`config.mk`:
```
export PLATFORM = ihp-sg13g2
export DESIGN_NAME = pipe_register_elastic
export DESIGN_NICKNAME = d
export VERILOG_FILES = /design/src/rtl/pipe_register_elastic.sv
export SDC_FILE = /design/constraint.sdc
export NUM_CORES = 1
export LEC_CHECK = 0
export ABC_AREA = 1
export BUFFER_PORTS_ARGS = -buffer_cell sg13g2_buf_1
export CAP_MARGIN = 25
export CORE_MARGIN = 25
export CORE_UTILIZATION = 57
export CTS_CLUSTER_SIZE = 8
export DETAILED_ROUTE_END_ITERATION = 8
export GPL_TIMING_DRIVEN = 0
export PLACE_DENSITY = 0.91
export SLEW_MARGIN = 0
export SYNTH_ARGS = -nofsm -noshare
export SYNTH_HDL_FRONTEND = slang
export SYNTH_SLANG_ARGS = --single-unit
```
`constraint.sdc`:
```
create_clock -name clk -period 2.3 [get_ports clk]
set_input_delay 0.115 -clock clk [delete_from_list [all_inputs] [get_ports clk]]
set_output_delay 0.115 -clock clk [all_outputs]
set_load 0.1 [all_outputs]
```
`src/rtl/pipe_register_elastic.sv`:
```
// Elastic DEPTH-stage pipeline register with valid/ready handshakes.
// Bubbles collapse; optional input skid makes the upstream ready a flop.
module pipe_register_elastic #(
    parameter int DATA_WIDTH = 32,
    parameter int DEPTH      = 2,
    parameter int REG_READY  = 0,
    parameter int CNT_WIDTH  = $clog2(DEPTH + 2)
) (
    input  logic                  clk,
    input  logic                  arst,
    input  logic                  i_flush,
    input  logic                  i_valid,
    output logic                  o_ready,
    input  logic [DATA_WIDTH-1:0] i_data,
    output logic                  o_valid,
    input  logic                  i_ready,
    output logic [DATA_WIDTH-1:0] o_data,
    output logic [CNT_WIDTH-1:0]  o_count
);

    logic [DEPTH-1:0]                 v;
    logic [DEPTH-1:0]                 v_nxt;
    logic [DEPTH-1:0]                 acc;
    logic [DEPTH-1:0]                 adv;
    logic [DEPTH-1:0][DATA_WIDTH-1:0] d;
    logic [DEPTH-1:0][DATA_WIDTH-1:0] d_nxt;

    logic                  sv;
    logic                  sv_nxt;
    logic [DATA_WIDTH-1:0] sd;
    logic [DATA_WIDTH-1:0] sd_nxt;

    logic                  use_skid;
    logic                  src_v;
    logic [DATA_WIDTH-1:0] src_d;

    logic [CNT_WIDTH-1:0] cnt;
    logic [CNT_WIDTH-1:0] cnt_nxt;

    // Advance chain resolved from the output end back to stage 0.
    always_comb begin
        acc = '0;
        adv = '0;
        adv[DEPTH-1] = v[DEPTH-1] & i_ready & ~i_flush;
        acc[DEPTH-1] = ~v[DEPTH-1] | adv[DEPTH-1];
        for (int k = DEPTH - 2; k >= 0; k--) begin
            adv[k] = v[k] & acc[k+1];
            acc[k] = ~v[k] | adv[k];
        end
    end

    assign use_skid = (REG_READY != 0) && sv;
    assign src_v    = use_skid | i_valid;
    assign src_d    = use_skid ? sd : i_data;

    generate
        if (REG_READY != 0) begin : g_ready_reg
            assign o_ready = ~sv & ~i_flush;
        end else begin : g_ready_comb
            assign o_ready = acc[0] & ~i_flush;
        end
    endgenerate

    assign o_valid = v[DEPTH-1] & ~i_flush;
    assign o_data  = d[DEPTH-1];
    assign o_count = cnt;

    always_comb begin
        v_nxt  = v;
        d_nxt  = d;
        sv_nxt = sv;
        sd_nxt = sd;

        if (acc[0]) begin
            v_nxt[0] = src_v;
            if (src_v) begin
                d_nxt[0] = src_d;
            end
        end

        for (int k = 1; k < DEPTH; k++) begin
            if (acc[k]) begin
                v_nxt[k] = v[k-1];
                if (v[k-1]) begin
                    d_nxt[k] = d[k-1];
                end
            end
        end

        // Skid holds an accepted word that stage 0 could not take.
        if (REG_READY != 0) begin
            if (sv) begin
                if (acc[0]) begin
                    sv_nxt = 1'b0;
                end
            end else if (i_valid & ~i_flush & ~acc[0]) begin
                sv_nxt = 1'b1;
                sd_nxt = i_data;
            end
        end

        if (i_flush) begin
            v_nxt  = '0;
            sv_nxt = 1'b0;
        end

        cnt_nxt = CNT_WIDTH'(sv_nxt);
        for (int k = 0; k < DEPTH; k++) begin
            cnt_nxt = cnt_nxt + CNT_WIDTH'(v_nxt[k]);
        end
    end

    always_ff @(posedge clk or posedge arst) begin
        if (arst) begin
            v   <= '0;
            d   <= '0;
            sv  <= 1'b0;
            sd  <= '0;
            cnt <= '0;
        end else begin
            v   <= v_nxt;
            d   <= d_nxt;
            sv  <= sv_nxt;
            sd  <= sd_nxt;
            cnt <= cnt_nxt;
        end
    end

endmodule

```
`ihp-sg13g2_excerpts/config.mk`:
```
# From ihp-sg13g2/config.mk (excerpt)
# A value set with ?= is a default, which the design's own settings replace.
export DONT_USE_CELLS += \
sg13g2_lgcp_1 \
sg13g2_sighold \
sg13g2_slgcp_1 \
sg13g2_dfrbp_2
export IO_PLACER_V ?= Metal2
export IO_PLACER_H ?= Metal3
export MIN_ROUTING_LAYER    ?= Metal2
export MAX_ROUTING_LAYER    ?= Metal5
```
`ihp-sg13g2_excerpts/tech.lef`:
```
# From ihp-sg13g2/lef/sg13g2_tech.lef (excerpt)
LAYER Metal1
  TYPE ROUTING ;
  DIRECTION HORIZONTAL ;
  PITCH 0.42 ;
  WIDTH 0.16 ;
END Metal1
LAYER Metal2
  TYPE ROUTING ;
  DIRECTION VERTICAL ;
  PITCH 0.48 ;
  WIDTH 0.20 ;
END Metal2
LAYER Metal3
  TYPE ROUTING ;
  DIRECTION HORIZONTAL ;
  PITCH 0.42 ;
  WIDTH 0.20 ;
END Metal3
LAYER Metal4
  TYPE ROUTING ;
  DIRECTION VERTICAL ;
  PITCH 0.48 ;
  WIDTH 0.20 ;
END Metal4
LAYER Metal5
  TYPE ROUTING ;
  DIRECTION HORIZONTAL ;
  PITCH 0.42 ;
  WIDTH 0.20 ;
END Metal5
# From ihp-sg13g2/lef/sg13g2_stdcell.lef (excerpt)
SITE CoreSite
  CLASS CORE ;
  SIZE 0.48 BY 3.78 ;
END CoreSite
```
`ihp-sg13g2_excerpts/setRC.tcl`:
```
# From ihp-sg13g2/setRC.tcl (excerpt)
# kohm/um and pF/um, for estimates until the routed wires are extracted.
set_layer_rc -layer Metal2 -resistance 2.53519E-03 -capacitance 1.69121E-04
set_layer_rc -layer Metal3 -resistance 1.54329E-03 -capacitance 1.82832E-04
set_layer_rc -layer Metal4 -resistance 6.31424E-04 -capacitance 1.66454E-04
set_layer_rc -layer Metal5 -resistance 6.84051E-04 -capacitance 8.57431E-05
set_wire_rc -signal -resistance 2.07259E-03 -capacitance 1.73072E-04
set_wire_rc -clock -resistance 2.48603E-03 -capacitance 1.44812E-04
```
`ihp-sg13g2_excerpts/cells.lib`:
```
/* An excerpt, not the whole library; the values are those that the flow read. Cells: for some kinds
   of gate, the type with the most total area after synthesis of the first run. Some cells of the
   worst setup path after synthesis of the first run are included. Some of that path's arcs have
   their delay table, in full. Other cells, attributes and tables are omitted. */
/* ihp-sg13g2/lib/sg13g2_stdcell_typ_1p20V_25C.lib */
library (sg13g2_stdcell_typ_1p20V_25C) {
  delay_model : table_lookup;
  capacitive_load_unit (1,pf);
  leakage_power_unit : "1pW";
  time_unit : "1ns";
  voltage_unit : "1V";
  nom_temperature : 25;
  nom_voltage : 1.2;
  operating_conditions (sg13g2_stdcell_typ_1p20V_25C) {
    process : 1;
    temperature : 25;
    voltage : 1.2;
  }
  lu_table_template (TIMING_DELAY_7x7ds1) {
    variable_1 : input_net_transition;
    variable_2 : total_output_net_capacitance;
  }
  cell (sg13g2_buf_1) {
    area : 7.2576;
    cell_leakage_power : 110.317;
    pin (X) {
      direction : "output";
      function : "A";
    }
    pin (A) {
      direction : "input";
      capacitance : 0.00226339;
    }
  }
  cell (sg13g2_dfrbpq_1) {
    area : 48.9888;
    cell_leakage_power : 510.516;
    pin (Q) {
      direction : "output";
      function : "IQ";
      timing () {
        related_pin : "CLK";
        timing_sense : non_unate;
        timing_type : rising_edge;
        cell_rise (TIMING_DELAY_7x7ds1) {
          index_1 ("0.0186, 0.0966, 0.174, 0.3294, 0.6408, 1.263, 2.5074");
          index_2 ("0.001, 0.0234, 0.039, 0.0648, 0.108, 0.18, 0.3");
          values ( \
            "0.156312, 0.221556, 0.264872, 0.336742, 0.456284, 0.655461, 0.98727", \
            "0.193883, 0.259702, 0.303134, 0.374646, 0.494267, 0.693571, 1.02603", \
            "0.219552, 0.28525, 0.328671, 0.400172, 0.519756, 0.718981, 1.05283", \
            "0.258003, 0.323679, 0.367198, 0.438686, 0.558207, 0.75734, 1.0894", \
            "0.313349, 0.378983, 0.422406, 0.494019, 0.613563, 0.812697, 1.14462", \
            "0.389671, 0.455303, 0.498808, 0.570266, 0.689911, 0.889149, 1.22102", \
            "0.492522, 0.55849, 0.601935, 0.673454, 0.793027, 0.992345, 1.32417" \
          );
        }
      }
    }
    pin (CLK) {
      direction : "input";
      capacitance : 0.00276968;
    }
    pin (D) {
      direction : "input";
      capacitance : 0.00141962;
    }
    pin (RESET_B) {
      direction : "input";
      capacitance : 0.00508666;
    }
    ff (IQ,IQN) {
      clear : "RESET_B'";
      clocked_on : "CLK";
      next_state : "D";
    }
  }
  cell (sg13g2_mux2_1) {
    area : 18.144;
    cell_leakage_power : 246.339;
    pin (X) {
      direction : "output";
      function : "(!S*A0)+(S*A1)";
    }
    pin (A0) {
      direction : "input";
      capacitance : 0.00278055;
    }
    pin (A1) {
      direction : "input";
      capacitance : 0.00288461;
    }
    pin (S) {
      direction : "input";
      capacitance : 0.00505031;
    }
  }
  cell (sg13g2_nor2b_1) {
    area : 9.072;
    pin (Y) {
      direction : "output";
      function : "!(A+!B_N)";
      timing () {
        related_pin : "B_N";
        timing_sense : positive_unate;
        timing_type : combinational;
        cell_rise (TIMING_DELAY_7x7ds1) {
          index_1 ("0.0186, 0.0966, 0.174, 0.3294, 0.6408, 1.263, 2.5074");
          index_2 ("0.001, 0.0234, 0.039, 0.0648, 0.108, 0.18, 0.3");
          values ( \
            "0.0718906, 0.203199, 0.292994, 0.441362, 0.689935, 1.10338, 1.79305", \
            "0.105429, 0.236985, 0.327056, 0.475574, 0.724119, 1.13847, 1.82787", \
            "0.126989, 0.258726, 0.348764, 0.49739, 0.746092, 1.15988, 1.85035", \
            "0.15766, 0.290193, 0.380441, 0.529099, 0.777586, 1.19165, 1.88131", \
            "0.199678, 0.335331, 0.425212, 0.574097, 0.822785, 1.23694, 1.92687", \
            "0.257633, 0.399417, 0.489182, 0.638048, 0.887326, 1.3009, 1.99071", \
            "0.33249, 0.488753, 0.578974, 0.728364, 0.977157, 1.39116, 2.08124" \
          );
        }
      }
    }
    pin (A) {
      direction : "input";
      capacitance : 0.00292348;
    }
    pin (B_N) {
      direction : "input";
      capacitance : 0.00226593;
    }
  }
}
```
Use of the excerpt's cells after synthesis of the first run.
Cells by type: dfrbpq_1 (count 69, area of all instances 3380.2 µm²); mux2_1 (count 48, area of all instances 870.9 µm²); buf_1 (count 32, area of all instances 232.2 µm²); nor2b_1 (count 1, area of all instances 9.1 µm²); types not in the excerpt (12) (count 74, area of all instances 644.1 µm²); all cells (count 224, area of all instances 5136.6 µm²).

Cell delays on the worst setup path before layout of the first run. No wires, ideal clock.

Path kind: register -> output. Clock arrival at the launching flip-flop: 0.0000 ns.

Arc by arc: dfrbpq_1 (pins CLK -> Q, edge in and out rise -> rise, input transition 0.0000 ns, load 0.0085 pF, arc delay 0.1691 ns); nor2b_1 (pins B_N -> Y, edge in and out rise -> rise, input transition 0.0459 ns, load 0.1000 pF, arc delay 0.6559 ns).

Data arrival time: 0.8250 ns. Data required time: 2.1850 ns. Path slack: 1.3600 ns.

==> reports/results.tsv, run 1 <==
stage	metric	value	unit
status	status	finished, violations left	
status	failing checks	max-fanout violations	
clock_tree	hold-fix buffer count after cts	31	
logic_synthesis	Avg Inst Size Synth	22.9	sq um
layout	Final Cell Area	6780	sq um
layout	fin cells	376	
logic_synthesis	total number of yosys warnings	1	
power_and_ir_drop	Comb power frac	23.2	%
logic_synthesis	synthesized netlist cell count	224	
grt	largest net degree at the start of global routing	17	
placed_design	placed cell count	316	
layout	Layout area overhead	32.0	%
sta	setup TNS	0	ns
detailed_routing	average wire per standard cell	25.7	microns
power_and_ir_drop	sw frac	27.6	%
placed_design	dpl cell area	5800	sq um
clock_tree	CTS Root Cell	buf_4	
clock_tree	Max Root-Sink Buffers	2	
layout	Layout Nets	404	
job	max-cap violation count	0	
sta	Pins Over Slew Limit	0	
floorplanning	# IOs	73	
sta	final hold vios	0	
sta	# setup viols final	0	
sta	fin crit share	52.6	%
floorplanning	Core Footprint	8530	sq um
logic_synthesis	post-synthesis xor/xnor area fraction	0	%
worst_setup_path	Setup Crit Path Kind	reg -> out	
floorplanning	DIE HEIGHT	145	microns
logic_synthesis	FF+latch count, synth	69	
detailed_routing	Routed Antenna Nets	0	
logic_synthesis	synth unique cells	16	
min_path	Hold Crit Class	in -> reg	
clock_tree	Max H-tree Level	4	
floorplanning	row count	24	
floorplanning	die width	145	microns
power_and_ir_drop	pwr dens	531	nW/um^2
worst_setup_path	CP required	2.18	ns
layout	Antenna Cells	0	
detailed_routing	Pre-Repair DR Iteration Count	4	
logic_synthesis	largest family of logic cells by synthesized area	multiplexers	
clock_tree	Post-CTS Setup Repair Bufs	0	
logic_synthesis	Simple-Gate Fraction of Synth Area	5.16	%
clock_tree	clock slew at reported path FFs	0.03	ns
logic_synthesis	cell area after synthesis	5140	sq um
grt	gr ovfl total	0	
placed_design	PortBufs	72	
grt	vias in the first global route	2150	
sta	RSZ-0062 raised after global routing	no	
sta	Layout Skew	0.00279	ns
clock_tree	CTS sink cnt	69	
floorplanning	Die Area	21000	sq um
detailed_routing	routed vias/inst	5.25	
worst_setup_path	Data arrival, critical path	1.09	ns
power_and_ir_drop	Power Internal	0.00261	W
worst_setup_path	Setup crit start kind	flop	
logic_synthesis	mux share of post-synthesis cell area	17.0	%
grt	initial antenna violation count	0	
power_and_ir_drop	worst vdd ir	3.17	mV
logic_synthesis	syn nets	261	
power_and_ir_drop	Psw	0.000991	W
logic_synthesis	Seq/Total Area, Yosys	65.8	%
detailed_routing	drc violations	0	
detailed_routing	total number of vias	1975	
worst_setup_path	endpoint class of the critical path	primary output	
placed_design	Setup WS pre-CTS	1.06	ns
power_and_ir_drop	register share of total power	52.9	%
floorplanning	initial core utilization	60.2	%
grt	first-pass GRT wire length	15000	microns
placed_design	Placer Congestion	0.489	
power_and_ir_drop	leakage power	170	nW
clock_tree	Worst-Skew Late Latency	0.33	ns
clock_tree	TritonCTS Buffers	17	
logic_synthesis	Compound-Gate Fraction of Synth Area	3.00	%
detailed_routing	total wire length	9660	microns
sta	pins over their fanout limit	1	
clock_tree	CTS tree	built	
layout	layout cell share with drive strength beyond 1	7.71	%
sta	Slew headroom	82.3	%
worst_setup_path	worst-path fanout max	3	
logic_synthesis	dominant synthesized flop cell	dfrbpq_1	
placed_design	HPWL Detailed	7430	microns
grt	Total Routing Usage GR	6.54	%
detailed_routing	Initial DRC Count	140	
sta	Fmax	827	MHz
sta	worst setup margin	1.09	ns
sta	worst slew pin tran	0.443	ns
power_and_ir_drop	clock share of power	23.9	%
floorplanning	TAP cells	0	
sta	minimum clock period	1.21	ns
clock_tree	cts repair resizes	0	
## cells in the mapped netlist, types with 2 or more instances
| library cell | instances | area share [%] |
|---|---|---|
| a21oi_1 | 8 | 1.4 |
| buf_1 | 32 | 4.5 |
| buf_2 | 2 | 0.35 |
| buf_4 | 2 | 0.57 |
| buf_8 | 4 | 1.8 |
| dfrbpq_1 | 69 | 66 |
| inv_1 | 15 | 1.6 |
| mux2_1 | 48 | 17 |
| nand2_1 | 19 | 2.7 |
| nand2_2 | 3 | 0.64 |
| nand3_1 | 2 | 0.35 |
| nor2_1 | 8 | 1.1 |
| o21ai_1 | 9 | 1.6 |
## critical path, stage by stage (launching register included)
cell,delay [ns]
dfrbpq_1,0.21
nand3_1,0.16
and2_1,0.11
buf_1,0.29
## flip-flops by register name (all words and copies together), names as in the netlist
| register | cells |
|---|---|
| o_data | 32 |
| d | 32 |
| sv | 1 |
| v | 2 |
| o_count | 2 |
## power by group through the flow
stage | logic, W | clock network, W | registers [W]
floorplan | 0.000667 | 0 | 0.00190
global placement | 0.000783 | 0 | 0.00191
detailed placement | 0.000808 | 0 | 0.00192
CTS | 0.000841 | 0.000876 | 0.00190
global route | 0.000878 | 0.000930 | 0.00192
finish | 0.000835 | 0.000860 | 0.00190
## stage by stage
step	util (%)	power (W)	hold slack (ns)
after floorplan	-	0.00257	0.229
after global placement	66.3	0.00270	0.274
after detailed placement	68.0	0.00272	0.281
after CTS	79.2	0.00362	0.00211
after global routing	79.4	0.00373	0.0126
final	79.4	0.00360	0.0282
## cell usage in the layout (no fill, tap or decap)
master	instances
buf_1	124
dfrbpq_1	69
mux2_1	48
dlygate4sd3_1	32
inv_1	26
buf_8	20
nand2_1	19
o21ai_1	9
nor2_1	8
a21oi_1	8
nand2_2	3
buf_4	3
buf_2	2
nand3_1	2
inv_4	1
and2_1	1
nor2b_1	1
## final timing paths
path                                       start  slack, ns  cells past startpoint                     end
setup / recovery                  v[0]$_DFF_PP0_       1.09                      3                 o_ready
hold / removal                           i_flush       0.03                      4          v[1]$_DFF_PP0_
setup reg to reg                  v[0]$_DFF_PP0_       1.11                      5       d[14]$_DFFE_PP0P_
hold reg to reg            o_data[4]$_DFFE_PP0P_       0.29                      2   o_data[4]$_DFFE_PP0P_
max in group asynchronous                   arst       1.48                      6       d[10]$_DFFE_PP0P_
min in group asynchronous                   arst       0.13                      3  o_data[30]$_DFFE_PP0P_
## final cells by class
class	count	area, sq um
multi-input cells	99	1290
repair buffers	124	1190
clock inverters	11	59.9
inverters	16	92.5
fillers	314	1760
flip-flops and latches	69	3380
clock buffers	17	392
plain buffers	40	374
## per-layer routing
layer / up-vias / wire length (microns) / track usage [%]
Metal2: 873 / 5580 / 17.8
Metal1: 1063 / - / -
Metal5: - / 0 / 0
Metal3: 39 / 3870 / 9.34
Metal4: 0 / 210 / 0.0214
## kinds of logic after synthesis
family / count (synthesis)
flip-flops: 69
AO/OA/AOI/OAI: 17
buffers and inverters: 56
multiplexers: 48
AND/OR/NAND/NOR: 34
Note: power is estimated with default switching activity, not from simulation.
==> run 2, diff against run 1 <==
ABC_AREA = 0   (was 1)
CORE_UTILIZATION = 48   (was 57)
PLACE_DENSITY = 0.81   (was 0.91)
clock period = 1 ns   (was 2.3 ns; I/O delays follow)
==> reports/results.tsv, run 2 <==
stage	metric	value	unit
power_and_ir_drop	leakage power	280	nW
layout	layout cell share with drive strength beyond 1	21.2	%
floorplanning	DIE HEIGHT	154	microns
sta	Hold Worst Slack	0.0206	ns
worst_setup_path	top cell family by delay on the critical path	buffers and inverters	
clock_tree	CTS sink cnt	69	
power_and_ir_drop	Power Internal	0.00615	W
layout	area of the multi-input gates	1430	sq um
grt	gr ovfl total	0	
floorplanning	TAP cells	0	
layout	Layout area overhead	39.4	%
floorplanning	die width	154	microns
clock_tree	Max H-tree Level	4	
layout	Layout Nets	396	
worst_setup_path	Buf/Inv on CP	4	
worst_setup_path	CP required	1.22	ns
logic_synthesis	dominant synthesized flop cell	dfrbpq_1	
detailed_routing	WL Metal3	4450	microns
logic_synthesis	total number of yosys warnings	1	
layout	Layout fillers	436	
worst_setup_path	register-to-register setup slack	0.03	ns
sta	fin crit share	96.9	%
clock_tree	TritonCTS Buffers	17	
power_and_ir_drop	clock share of power	23.8	%
grt	vias in the first global route	2126	
logic_synthesis	most common cell in the netlist	dfrbpq_1	
clock_tree	CTS Root Cell	buf_4	
min_path	hold_sp	i_flush	
clock_tree	clock slew at reported path FFs	0.03	ns
power_and_ir_drop	Psw	0.00225	W
detailed_routing	routed vias/inst	5.31	
worst_setup_path	RR Endpoint	d[22]$_DFFE_PP0P_	
layout	commonest non-fill, non-tap cell in the layout	buf_1	
power_and_ir_drop	worst vdd ir	18.1	mV
clock_tree	CTS tree	built	
sta	Fmax	1030	MHz
detailed_routing	drc violations	0	
status	failing checks	max-fanout violations	
worst_setup_path	Setup Crit Path Kind	reg -> reg	
worst_setup_path	Setup crit start kind	flop	
sta	worst slew pin tran	0.431	ns
sta	pins over their fanout limit	1	
detailed_routing	Routed Antenna Nets	0	
logic_synthesis	area leader, netlist	dfrbpq_1	
worst_setup_path	beginning of the worst register-to-register path	v[0]$_DFF_PP0_	
floorplanning	Die Area	23900	sq um
sta	worst setup margin	0.0308	ns
logic_synthesis	Yosys top cell area share	64.5	%
sta	final hold vios	0	
min_path	Hold Crit Class	in -> reg	
detailed_routing	total number of vias	1954	
clock_tree	Worst-Skew Late Latency	0.33	ns
logic_synthesis	top post-synthesis cells by area	dfrbpq_1 65%, mux2_1 21%, buf_1 4.4%	
power_and_ir_drop	register share of total power	51.9	%
sta	RSZ-0062 raised after global routing	yes	
floorplanning	# IOs	73	
floorplanning	initial core utilization	49.5	%
sta	Layout Skew	0.00200	ns
floorplanning	Core Footprint	10600	sq um
placed_design	Placer Congestion	0.518	
power_and_ir_drop	Comb power frac	24.3	%
logic_synthesis	FF+latch count, synth	69	
grt	first-pass GRT wire length	14500	microns
worst_setup_path	Data arrival, critical path	1.19	ns
min_path	Hold Crit Endpoint	o_count[0]$_DFF_PP0_	
placed_design	Setup WS pre-CTS	-0.389	ns
logic_synthesis	syn nets	239	
sta	minimum clock period	0.969	ns
power_and_ir_drop	pwr dens	1150	nW/um^2
detailed_routing	average wire per standard cell	26.2	microns
logic_synthesis	synth unique cells	23	
worst_setup_path	crit-path max cell delay	0.20	ns
worst_setup_path	slowest CP cell	dfrbpq_2	
logic_synthesis	Seq/Total Area, Yosys	64.5	%
worst_setup_path	Reg2Reg Depth	7	
layout	Antenna Cells	0	
placed_design	HPWL Detailed	6860	microns
grt	initial antenna violation count	0	
grt	Total Routing Usage GR	5.70	%
grt	largest net degree at the start of global routing	17	
detailed_routing	DR WL Metal4	65	microns
placed_design	PortBufs	71	
sta	Slew headroom	82.8	%
layout	most frequent cells in the layout	93 x buf_1, 67 x dfrbpq_1, 62 x mux2_1	
logic_synthesis	Commonest cells post-synth	69 x dfrbpq_1, 62 x mux2_1, 32 x buf_1, 8 x buf_8, 6 x nor2_1	
power_and_ir_drop	sw frac	26.7	%
worst_setup_path	endpoint class of the critical path	flop	
sta	# setup viols final	0	
worst_setup_path	worst-path fanout max	8	
detailed_routing	Initial DRC Count	87	
job	max-cap violation count	0	
worst_setup_path	Most common cell on crit path	buf_8	
logic_synthesis	Avg Inst Size Synth	25.9	sq um
detailed_routing	Pre-Repair DR Iteration Count	4	
min_path	hold depth	4	
detailed_routing	Routed Metal2 length	5140	microns
floorplanning	row count	27	
status	status	finished, violations left	
layout	register area	3380	sq um
detailed_routing	total wire length	9660	microns
worst_setup_path	CP cell instances	buf_8 -> nand2_2 -> o21ai_1 -> buf_4 -> buf_8 -> buf_16 -> mux2_1	
clock_tree	Max Root-Sink Buffers	2	
sta	Pins Over Slew Limit	0	
logic_synthesis	cell area after synthesis	5240	sq um
logic_synthesis	synthesized netlist cell count	202	
run 2: kinds of logic after synthesis:
family / Yosys count / synth area share (%)
compound gates: 6 / 1.21
simple gates: 19 / 3.36
flops: 69 / 64.5
buf+inv: 43 / 8.41
mux: 64 / 22.2
xor+xnor: 1 / 0.277
run 2: power by group through the flow:
stage,clock network (W),logic (W),registers [W]
final,0.00200,0.00204,0.00436
after global routing,0.00216,0.00213,0.00440
after CTS,0.00203,0.00198,0.00437
after detailed placement,0,0.00183,0.00439
after global placement,0,0.00179,0.00439
after floorplan,0,0.00153,0.00436
run 2: cell type report:
cell class | count | area share [%]
Inverter | 2 | 0.174
Sequential cell | 69 | 46.3
Timing Repair Buffer | 139 | 22.1
Multi-Input combinational cell | 90 | 19.6
Clock inverter | 11 | 0.820
Clock buffer | 17 | 5.37
Buffer | 40 | 5.64
run 2: per-stage QoR:
| stage | setup TNS (ns) | power (W) | area (sq um) | utilization (%) | cells |
|---|---|---|---|---|---|
| 6_report | 0 | 0.00840 | 7300 | 69.0 | 368 |
| 5_1_grt | -0.0876 | 0.00870 | 7300 | 69.0 | 368 |
| 4_1_cts | 0 | 0.00838 | 7140 | 67.5 | 358 |
| 3_5_place_dp | -18.95 | 0.00622 | 5890 | 55.7 | 292 |
| 3_3_place_gp | -9.52 | 0.00618 | 5760 | 54.4 | 273 |
| 2_1_floorplan | 0 | 0.00589 | 5240 | - | 202 |
run 2: repair_timing:
item	4_1_cts	5_1_grt
endpoints found under the setup margin	74	76
hold buffers	35	0
endpoints found under the hold margin	34	0
pin swaps	1	1
resized for setup	35	30
setup buffers	4	10
run 2: worst max path at each step:
stage                                       from                end  slack [ns]  cells after the start
after floorplan                   v[1]$_DFF_PP0_            o_ready        0.02                      2
after global placement                      arst   d[4]$_DFFE_PP0P_       -0.15                      2
after detailed placement          v[0]$_DFF_PP0_  d[22]$_DFFE_PP0P_       -0.39                      8
after CTS                 o_data[28]$_DFFE_PP0P_         o_data[28]     0.00004                      2
after global routing              v[1]$_DFF_PP0_            o_valid       -0.03                      2
final                             v[0]$_DFF_PP0_  d[22]$_DFFE_PP0P_        0.03                      7
run 2: per-layer routing:
| metal | share of wire, % | vias up | GRT usage (%) |
|---|---|---|---|
| Metal2 | 53 | 897 | 13.8 |
| Metal3 | 46 | 14 | 9.45 |
| Metal1 | - | 1043 | - |
| Metal4 | 0.67 | 0 | 0 |
| Metal5 | 0 | - | 0 |
run 2: worst reg2reg max path: cells and delay by family (launching register included):
family                 cells  stage delay, ns
AND/OR/NAND/NOR            1            0.04
AO/OA/AOI/OAI              1            0.09
flip-flops                 1            0.20
multiplexers               1            0.16
buffers and inverters      4            0.38
